**src/rtl/quantum_scheduler.sv**
```systemverilog
// Round-robin context switcher driven by the preemption timer and process finish.
// Saves the running PC, picks the next active slot and drives PC, offset and quantum reloads.
module quantum_scheduler #(
  parameter int          NPROC       = 4,
  parameter int          ID_W        = 2,
  parameter logic [31:0] SLOT_WORDS  = 32'd256,
  parameter logic [31:0] DEF_QUANTUM = 32'd100
) (
  input  logic            clock,
  input  logic            reset,
  input  logic            interrupt,
  input  logic            finish,
  input  logic [31:0]     pc_current,
  input  logic            create_valid,
  input  logic [ID_W-1:0] create_id,
  input  logic [31:0]     create_pc,
  input  logic [31:0]     create_quantum,
  output logic            pc_load,
  output logic [31:0]     pc_next,
  output logic [31:0]     im_offset,
  output logic            timer_load,
  output logic [31:0]     quantum,
  output logic [ID_W-1:0] active_id,
  output logic            switching,
  output logic            idle
);

  typedef enum logic [1:0] {IDLE, SELECT, LOAD, RUN} state_t;

  state_t           state_reg, state_next;
  logic [ID_W-1:0]  cur_reg, cur_next;
  logic [NPROC-1:0] active_reg, active_next;
  logic [31:0]      pc_table [NPROC];
  logic [31:0]      q_table  [NPROC];

  logic             found;
  logic [ID_W-1:0]  pick;
  logic [ID_W-1:0]  probe;
  logic             save_pc;
  logic [31:0]      create_q;
  logic [31:0]      cur_ext;

  assign save_pc  = (state_reg == RUN) && !finish && interrupt;
  assign create_q = (create_quantum == 32'd0) ? DEF_QUANTUM : create_quantum;

  // Descending probe order so the nearest slot after cur wins; k == NPROC wraps to cur itself.
  always_comb begin
    found = 1'b0;
    pick  = cur_reg;
    probe = cur_reg;
    for (int k = NPROC; k >= 1; k--) begin
      probe = cur_reg + ID_W'(k);
      if (active_reg[probe]) begin
        found = 1'b1;
        pick  = probe;
      end
    end
  end

  // Create is applied after finish so a same-slot create keeps the slot alive.
  always_comb begin
    active_next = active_reg;
    if ((state_reg == RUN) && finish)
      active_next[cur_reg] = 1'b0;
    if (create_valid)
      active_next[create_id] = 1'b1;
  end

  always_comb begin
    state_next = state_reg;
    cur_next   = cur_reg;
    case (state_reg)
      IDLE:   if (|active_next) state_next = SELECT;
      SELECT: begin
        if (found) begin
          cur_next   = pick;
          state_next = LOAD;
        end else begin
          state_next = IDLE;
        end
      end
      LOAD:   state_next = RUN;
      RUN:    if (finish || interrupt) state_next = SELECT;
      default: state_next = IDLE;
    endcase
  end

  always_ff @(negedge clock or posedge reset) begin
    if (reset) begin
      state_reg  <= IDLE;
      cur_reg    <= '0;
      active_reg <= '0;
    end else begin
      state_reg  <= state_next;
      cur_reg    <= cur_next;
      active_reg <= active_next;
    end
  end

  // A create to the same slot lands after the PC save, so the new start PC wins.
  always_ff @(negedge clock or posedge reset) begin
    if (reset) begin
      for (int i = 0; i < NPROC; i++) begin
        pc_table[i] <= '0;
        q_table[i]  <= '0;
      end
    end else begin
      if (save_pc)
        pc_table[cur_reg] <= pc_current;
      if (create_valid) begin
        pc_table[create_id] <= create_pc;
        q_table[create_id]  <= create_q;
      end
    end
  end

  assign cur_ext    = 32'(cur_reg);
  assign pc_load    = (state_reg == LOAD);
  assign timer_load = (state_reg == LOAD);
  assign pc_next    = (state_reg == LOAD) ? pc_table[cur_reg] : 32'd0;
  assign quantum    = (state_reg == LOAD) ? q_table[cur_reg]  : 32'd0;
  // cur only changes on entry to LOAD, so these hold their values outside it.
  assign active_id  = cur_reg;
  assign im_offset  = cur_ext * SLOT_WORDS;
  assign switching  = (state_reg == SELECT) || (state_reg == LOAD);
  assign idle       = (state_reg == IDLE);

endmodule

```
**config.mk**
```make
export PLATFORM = asap7
export DESIGN_NAME = quantum_scheduler
export DESIGN_NICKNAME = d
export VERILOG_FILES = /design/src/rtl/quantum_scheduler.sv
export SDC_FILE = /design/constraint.sdc
export NUM_CORES = 1
export LEC_CHECK = 0
export BUFFER_PORTS_ARGS = -buffer_cell BUFx2_ASAP7_75t_R
export CORE_ASPECT_RATIO = 1.4
export CORE_MARGIN = 1
export CORE_UTILIZATION = 45
export CORNER = BC
export DETAILED_ROUTE_END_ITERATION = 10
export PLACE_DENSITY = 0.75
export REMOVE_ABC_BUFFERS = 1
export SYNTH_ARGS = -nofsm -noshare
export SYNTH_HDL_FRONTEND = slang
export SYNTH_SLANG_ARGS = --single-unit
export TNS_END_PERCENT = 10
```
**constraint.sdc**
```tcl
# times in ps, capacitances in fF
create_clock -name clock -period 540 [get_ports clock]
set_input_delay 54 -clock clock [delete_from_list [all_inputs] [get_ports clock]]
set_output_delay 54 -clock clock [all_outputs]
set_load 1 [all_outputs]
```
==> impl_metrics.yaml, run 1 <==
finish:
  drive_gt1_share_pct: 40.15
  insertedDiodeCount: 0
  fin_area_um2: 275.2
  layout_common_cells: "INVx1, DFFASRHQNx1, TIEHIx1"
  areaGrowthSynthToFinish_pct: 21.59
  fillCellCount: 2647
  nets: 2422
  final_cells: 2523
  final_util_pct: 55.59
  final_common_cell: "INVx1"
timing:
  hold_viol: 0
  setup_viol: 64
  setup_slack_ps: -29.45
  worstMarginPinSlew_ps: 117.9
  fin_skew_ps: 7.951
  max-slew-margin-rel_pct: 63.15
  maxSlewViolCount: 0
  rsz0062_at_grt: "yes"
global_route:
  grt_max_degree: 65
  grt_first_pass_wirelength_um: 8575
  gr-total-overflow: 0
  track_usage_pct: 10.94
  first_global_vias: 17000
logic_synthesis:
  yosys.area_share.xor_xnor_pct: 0.07086
  yosys.area_share.simple_pct: 20.47
  synth_top_area_share_pct: 44.22
  synth_cell_type_count: 31
  synthCells: 1663
  yosys_most_used_dff: "DFFASRHQNx1"
  synth_comb_area_leader: "compound AO/OA/AOI/OAI gates"
  synth_top_cells_by_area: "DFFASRHQNx1, OA211x2, OA21x2"
  syn_area_um2: 226.3
  synthAdderAreaFrac_pct: 0
  postSynthAreaPerCell_um2: 0.1361
  synth_compound_area_share_pct: 26.26
  yosysWarningCount: 1
  yosysTopAreaCell: "DFFASRHQNx1"
  async_flop_share_pct: 100.0
  ys_seq_elements: 264
  yosysSeqAreaShare_pct: 44.22
route:
  drt_iter0_drc: 350
  drt-vias-per-instance: 7.245
  via_count: 18280
  drtAntennaViolNets: 0
  routedWlPerCell_um: 2.299
  wl_um: 5801
  drt-pass1-iter-count: 4
  drc: 0
die:
  placementRows: 97
  initial_core_util_pct: 45.72
  core-area_um2: 495.0
  dieArea_um2: 597.9
  die_w_um: 20.95
  io_pins: 205
  die_h_um: 28.53
clocking:
  numCtsBuffers: 16
  cts_root_buffer: "BUFx8"
  insertion_delay_ps: 75
  cts_max_level: 1
  hold_buffers: 0
  clockBufferDepth: 3
  numClockSinks: 264
  cts_tree: "done"
  cts.clk_slew.worst_paths_ps: 8
power_and_ir_drop:
  p_leak_nw: 147.1
  p_int_mw: 2.521
  ir_drop_mv: 4.232
  pwr-share-seq_pct: 30.3
  pwr-share-clk_pct: 22.3
  swShare_pct: 36.80
  p_switching_mw: 1.468
  p_comb_share_pct: 47.4
  p_total_mw: 3.990
  p_per_area_mw_per_mm2: 14500
worst_setup_path:
  path_max_fanout: 17
  critPathMaxStageDelay_ps: 46
  path_class: "register to primary output"
  startpoint_type: "register"
  worstPathArrival_ps: 515
  end_kind: "primary output"
  crit_required_ps: 486
  rrSetupSlack_ps: 264
  crit_top_cell: "BUFx6f"
  crit_chain: "BUFx6f, BUFx6f, BUFx12f, NAND2x1, OA211x2, OA21x2, BUFx2"
  cp_slowest_cell: "DFFASRHQNx1"
placed_design:
  placed_cells_incl_taps: 2207
  hpwl_um: 3470
  post_dp_cell_area_um2: 250.3
  port_buffers: 174
  gp_congestion: 0.5651
outcome:
  violations: "setup timing"
  outcome: "complete, but fails checks"
job:
  drv_cap: 0
hold_path:
  hp-class: "register to register"
[worst max-delay path: cells and delay by family, from the launching register on]
| kind | cells | cell delay, ps |
|---|---|---|
| buf+inv | 4 | 64 |
| flops | 1 | 46 |
| simple gates | 1 | 8 |
| compound gates | 2 | 45 |
[path summary, 6_finish.rpt]
| kind | end | depth (start not counted) | start |
|---|---|---|---|
| max in group asynchronous | pc_table[109] | 3 | reset |
| max reg2reg | pc_table[26] | 9 | active_id[1] |
| min | q_table[2] | 2 | q_table[2] |
| min reg2reg | q_table[2] | 2 | q_table[2] |
| max | pc_next[7] | 7 | active_id[1] |
| min in group asynchronous | q_table[108] | 2 | reset |
[cell families (layout without fill, tap and decap cells)]
family | after synthesis | after routing
other | 2 | 294
buffers and inverters | 320 | 694
xor gates and xnor gates | 1 | 1
AOI/OAI and AO/OA | 552 | 552
and+or+nand+nor | 524 | 524
DFF | 264 | 264
[area by class of cell]
type | instances | area, µm² | area share [%]
Clock buffer | 19 | 5.482 | 1.992
Multi-Input combinational cell | 1077 | 106.8 | 38.80
Timing Repair Buffer | 256 | 25.68 | 9.330
Tie cell | 294 | 12.86 | 4.673
Clock inverter | 273 | 12.17 | 4.424
Inverter | 146 | 6.474 | 2.352
Tap cell | 194 | 5.657 | 2.056
Sequential cell | 264 | 100.1 | 36.37
[metrics by stage]
stage                     hold WS [ps]  setup slack [ps]  setup TNS [ps]
after floorplan                  47.27            -528.6         -163917
final                            49.22            -29.45           -1467
after global placement           48.80             46.53               0
after global routing             50.45            -38.06           -2126
after detailed placement         48.69             42.93               0
after CTS                        49.16            -24.86           -1385
[layer usage]
metal  vias to the layer above  global-route usage, %  wire [µm]
M1                        6563                      -          -
M2                        9901                  24.58       1851
M3                        1580                  22.14       2875
M4                         236                  3.795        875
M5                           0                  3.224        198
M6                           0                      0          0
M7                           -                      0          0
[cell usage after synthesis, types with 9 or more instances]
| cell | n |
|---|---|
| NAND2x1 | 270 |
| OA21x2 | 240 |
| OA211x2 | 210 |
| BUFx2 | 145 |
| OR2x2 | 63 |
| NOR2x1 | 54 |
| AO21x1 | 30 |
| DFFASRHQNx1 | 264 |
| INVx1 | 146 |
| AND2x2 | 56 |
| OR3x1 | 57 |
| AOI21x1 | 9 |
| AO21x2 | 58 |
| BUFx3 | 13 |
| BUFx6f | 11 |
[repair_timing]
action / CTS / global route
setup buffers: 0 / 4
resized for setup: 26 / 82
endpoints found under the setup margin: 66 / 68
gates cloned: 2 / 19
hold endpoints to repair: 0 / 0
pin swaps: 6 / 51
[power by group through the flow]
stage	Combinational, mW	Clock, mW	Sequential (mW)
2_1_floorplan	1.40	0.146	1.30
3_3_place_gp	1.64	0.146	1.21
6_report	1.89	0.889	1.21
5_1_grt	1.97	0.950	1.22
3_5_place_dp	1.66	0.146	1.21
4_1_cts	1.71	0.889	1.20
Power figures use the tool's default switching activity.
==> run 2, diff against run 1 <==
- BUFFER_PORTS_ARGS: -buffer_cell BUFx2_ASAP7_75t_R -> not set
- DONT_BUFFER_PORTS: not set -> 1
- PLACE_DENSITY: 0.75 -> 0.71
==> run 2 against run 1 <==
  * The flow still finishes with violations (setup timing)
  * Clock power increased by 2.7%
  * Flip-flop and latch count unchanged
  * Sequential share of layout area increased by 1.7 points
  * Routed wire length increased by 1.1%
  * Critical endpoint is now quantum[7]
  * Largest power group unchanged
==> impl_metrics.yaml, run 2 (synthesis gave the netlist of run 1 again) <==
outcome:
  outcome: "complete, but fails checks"
  violations: "setup timing"
placed_design:
  gp_congestion: 0.5611
  port_buffers: 0
  hpwl_um: 3469
  placed_cells_incl_taps: 2036
finish:
  fillCellCount: 2624
  final_cells: 2355
  nets: 2257
  multi_input_area_um2: 106.1
  seq_area_um2: 100.1
  insertedDiodeCount: 0
  final_common_cell: "INVx1"
  areaGrowthSynthToFinish_pct: 16.02
  layout_common_cells: "INVx1, NAND2x1, DFFASRHQNx1, TIEHIx1, OA21x2"
  drive_gt1_share_pct: 34.84
worst_setup_path:
  rrSetupSlack_ps: 235
  crit_required_ps: 486
  path_max_fanout: 7
  startpoint_type: "register"
  r2r_cells: 9
  worstPathArrival_ps: 498
  path_class: "register to primary output"
  r2r_start: "active_id[1]"
  r2r-end: "pc_table[68]"
  end_kind: "primary output"
route:
  wl_um: 5865
  routedWlPerCell_um: 2.490
  via_count: 17660
  route.m3.wl_um: 2926
  drc: 0
  wl_m2_um: 1790
  drt_iter0_drc: 306
  drtAntennaViolNets: 0
  drt-pass1-iter-count: 4
  m4WireLength_um: 932
  drt-vias-per-instance: 7.501
clocking:
  clockBufferDepth: 3
  cts.clk_slew.worst_paths_ps: 8
  cts_root_buffer: "BUFx8"
  numCtsBuffers: 16
  cts_max_level: 1
  cts_tree: "done"
  insertion_delay_ps: 74
  numClockSinks: 264
power_and_ir_drop:
  ir_drop_mv: 4.025
  p_leak_nw: 137.9
  p_total_mw: 3.907
  p_per_area_mw_per_mm2: 14880
die:
  initial_core_util_pct: 45.72
  placementRows: 97
  io_pins: 205
  die_w_um: 20.95
  die_h_um: 28.53
  core-area_um2: 495.0
  dieArea_um2: 597.9
job:
  drv_cap: 0
hold_path:
  hold_depth: 2
  hp-start: "q_table[39]"
  hp-class: "register to register"
  hold_end: "q_table[39]"
timing:
  hold_ws_ps: 49.01
  max-slew-margin-rel_pct: 49.82
  setup_viol: 64
  hold_viol: 0
  fin_skew_ps: 6.388
  setup_slack_ps: -12.14
  rsz0062_at_grt: "yes"
  maxSlewViolCount: 0
  worstMarginPinSlew_ps: 160.6
global_route:
  grt_max_degree: 65
  track_usage_pct: 11.50
  grt_first_pass_wirelength_um: 8809
  first_global_vias: 16570
  gr-total-overflow: 0
-- run 2: cell count changes in the layout (fill, tap and decap cells not counted), moves of 4 or more --
cell,previous run,this run
NAND2x2,11,0
BUFx3,52,33
BUFx16f,18,14
INVx3,9,1
BUFx2,151,0
NAND2x1,259,270
-- run 2: worst max-delay path by stage --
stage                  endpoint  slack (ps)  depth (start not counted)          from
global placement    pc_next[16]          49                          4  active_id[0]
detailed placement  pc_next[10]          48                          5  active_id[1]
finish               quantum[7]         -12                          6  active_id[1]
CTS                 pc_next[14]         -13                          6  active_id[1]
global route        pc_next[17]         -20                          6  active_id[1]
floorplan           pc_next[31]        -529                          2  active_id[1]
-- run 2: what timing repair did --
action,in CTS,in global routing
setup buffers,7,0
pin swaps,9,9
setup endpoints to repair,64,64
gates resized for setup,81,8
cloned,23,1
hold buffers,0,0
-- run 2: where the power goes --
| group | internal [mW] | total (mW) | switching, mW |
|---|---|---|---|
| sequential | 1.02 | 1.21 | 0.180 |
| clock | 0.432 | 0.913 | 0.481 |
| combinational | 1.02 | 1.79 | 0.765 |
| total | 2.48 | 3.91 | 1.43 |
-- run 2: worst max-delay path, cell delays in order, from the launching register on --
cell and delay (ps):
DFFASRHQNx1 44, BUFx6f 19, BUFx12f 15, BUFx6f 18, NAND2x1 6, OA211x2 25, OA21x2 19
-- run 2: final cells by class --
type                    count  share of cell area (%)
repair buffers             90                   5.120
clock inverters           269                   4.481
tie cells                 294                   4.898
repair inverters            1                 0.02221
inverters                 146                   2.465
flip-flops and latches    264                   38.11
clock buffers              20                   2.332
well taps                 194                   2.154
multi-input cells        1077                   40.41
-- run 2: per-stage QoR --
stage | setup WS, ps | area, µm² | util [%] | TNS (ps)
6_report | -12.14 | 262.6 | 53.05 | -616.0
5_1_grt | -20.06 | 262.6 | 53.05 | -1140
4_1_cts | -13.47 | 262.0 | 52.94 | -723.1
3_5_place_dp | 47.62 | 238.0 | 48.07 | 0
3_3_place_gp | 48.56 | 238.0 | 48.07 | 0
2_1_floorplan | -528.6 | 225.3 | - | -163917
-- run 2: metal layers --
| metal | up-vias | track usage, % | share of wire [%] |
|---|---|---|---|
| M7 | - | 0 | 0 |
| M6 | 0 | 0 | 0 |
| M5 | 0 | 3.463 | 3.7 |
| M4 | 294 | 5.424 | 16 |
| M3 | 1574 | 24.04 | 50 |
| M2 | 9566 | 23.39 | 31 |
| M1 | 6230 | - | - |
==> run 3, diff against run 2 <==
- MAX_ROUTING_LAYER: not set -> M5
==> run 3 against run 2 <==
  * The run still ends with setup timing unresolved
  * Critical path type unchanged
  * Combinational power fell by 2%
  * Count of clock-buffer cells in the layout did not move
  * Via count fell by 1.3%
==> impl_metrics.yaml, run 3 (synthesis gave the netlist of run 1 again) <==
timing:
  setup_slack_ps: -24.86
  hold_viol: 0
  setup_viol: 64
  worstMarginPinSlew_ps: 201.5
  hold_ws_ps: 48.72
  max-slew-margin-rel_pct: 37.04
  maxSlewViolCount: 0
  rsz0062_at_grt: "yes"
  fin_skew_ps: 6.210
die:
  core-area_um2: 495.0
  io_pins: 205
  placementRows: 97
  initial_core_util_pct: 45.72
  dieArea_um2: 597.9
  die_h_um: 28.53
  die_w_um: 20.95
finish:
  final_common_cell: "INVx1"
  final_util_pct: 53.11
  areaGrowthSynthToFinish_pct: 16.16
  drive_gt1_share_pct: 35.78
  nets: 2248
  fillCellCount: 2662
  insertedDiodeCount: 0
  layout_common_cells: "INVx1, DFFASRHQNx1, TIEHIx1"
route:
  m4WireLength_um: 832
  drt_iter0_drc: 382
  drt-pass1-iter-count: 4
  drtAntennaViolNets: 0
  drc: 0
  drt-vias-per-instance: 7.433
  route.m3.wl_um: 2817
  via_count: 17440
  wl_um: 5647
  wl_m2_um: 1793
  routedWlPerCell_um: 2.407
global_route:
  track_usage_pct: 14.34
  gr-total-overflow: 0
  grt_first_pass_wirelength_um: 8483
  grt_max_degree: 65
  first_global_vias: 16360
outcome:
  outcome: "complete, but fails checks"
  violations: "setup timing"
clocking:
  numCtsBuffers: 17
  clockBufferDepth: 3
  cts_tree: "done"
  insertion_delay_ps: 74
  numClockSinks: 264
  cts_max_level: 1
  cts.clk_slew.worst_paths_ps: 8
  cts_root_buffer: "BUFx8"
worst_setup_path:
  end_kind: "primary output"
  path_max_fanout: 40
  worstPathArrival_ps: 511
  path_class: "register to primary output"
  r2r_cells: 9
  startpoint_type: "register"
  crit_required_ps: 486
job:
  drv_cap: 0
power_and_ir_drop:
  p_total_mw: 3.886
  ir_drop_mv: 3.923
  p_per_area_mw_per_mm2: 14780
  p_leak_nw: 138.7
placed_design:
  port_buffers: 0
  gp_congestion: 0.6133
  hpwl_um: 3503
hold_path:
  hold_depth: 2
  hp-class: "register to register"
==> run 3: cell count changes in the layout (fill, tap and decap cells not counted), sizes merged <==
cell	before	now
BUF	110	101
CKINVDC	0	2
INV	416	414
==> run 3: worst paths after layout <==
| kind | startpoint | end | slack [ps] |
|---|---|---|---|
| worst max register to register | active_id[1] | pc_table[68] | 238 |
| worst max-delay path | active_id[1] | quantum[19] | -25 |
| min in group asynchronous | reset | q_table[114] | 251 |
| worst min-delay path | q_table[51] | q_table[51] | 49 |
| worst min register to register | q_table[51] | q_table[51] | 49 |
| max in group asynchronous | reset | pc_table[32] | 195 |
==> run 3: timing repair <==
action                                  in CTS  in global routing
pin swaps                                   24                 22
gates cloned                                 3                  6
gates resized for setup                     54                 26
hold buffers                                 0                  0
endpoints found under the setup margin      64                 64
setup buffers                                7                  4
endpoints found under the hold margin        0                  0
==> run 3: per-layer routing <==
metal / share of wire, % / GRT usage (%)
M6: 0 / -
M3: 50 / 22.40
M5: 3.6 / 3.477
M7: 0 / -
M4: 15 / 5.049
M2: 32 / 23.09
==> run 3: critical path, stage by stage (launching register included) <==
cell,delay (ps)
DFFASRHQNx1,44
BUFx3,21
BUFx10,21
OA211x2,38
OA21x2,19
==> run 3: stage by stage <==
stage	instances	setup WS, ps	area, µm²	setup TNS (ps)
floorplan	1782	-528.6	225.3	-163917
global placement	2037	49.67	238.0	0
detailed placement	2037	49.39	238.0	0
CTS	2336	-15.38	260.2	-744.8
global route	2346	-27.06	262.9	-1145
finish	2346	-24.86	262.9	-628.3
==> run 3: area by class of cell <==
class	instances	area, µm²	area share, %
Clock inverter	270	12.45	4.736
Clock buffer	20	6.124	2.329
Inverter	146	6.488	2.468
Timing Repair Buffer	81	11.72	4.459
Tap cell	194	5.657	2.152
Tie cell	294	12.86	4.892
Sequential cell	264	100.1	38.07
Multi-Input combinational cell	1077	107.5	40.90
==> run 3: power by group <==
part / switching (mW) / internal [mW]
Clock: 0.490 / 0.437
Combinational: 0.751 / 0.995
Sequential: 0.188 / 1.03
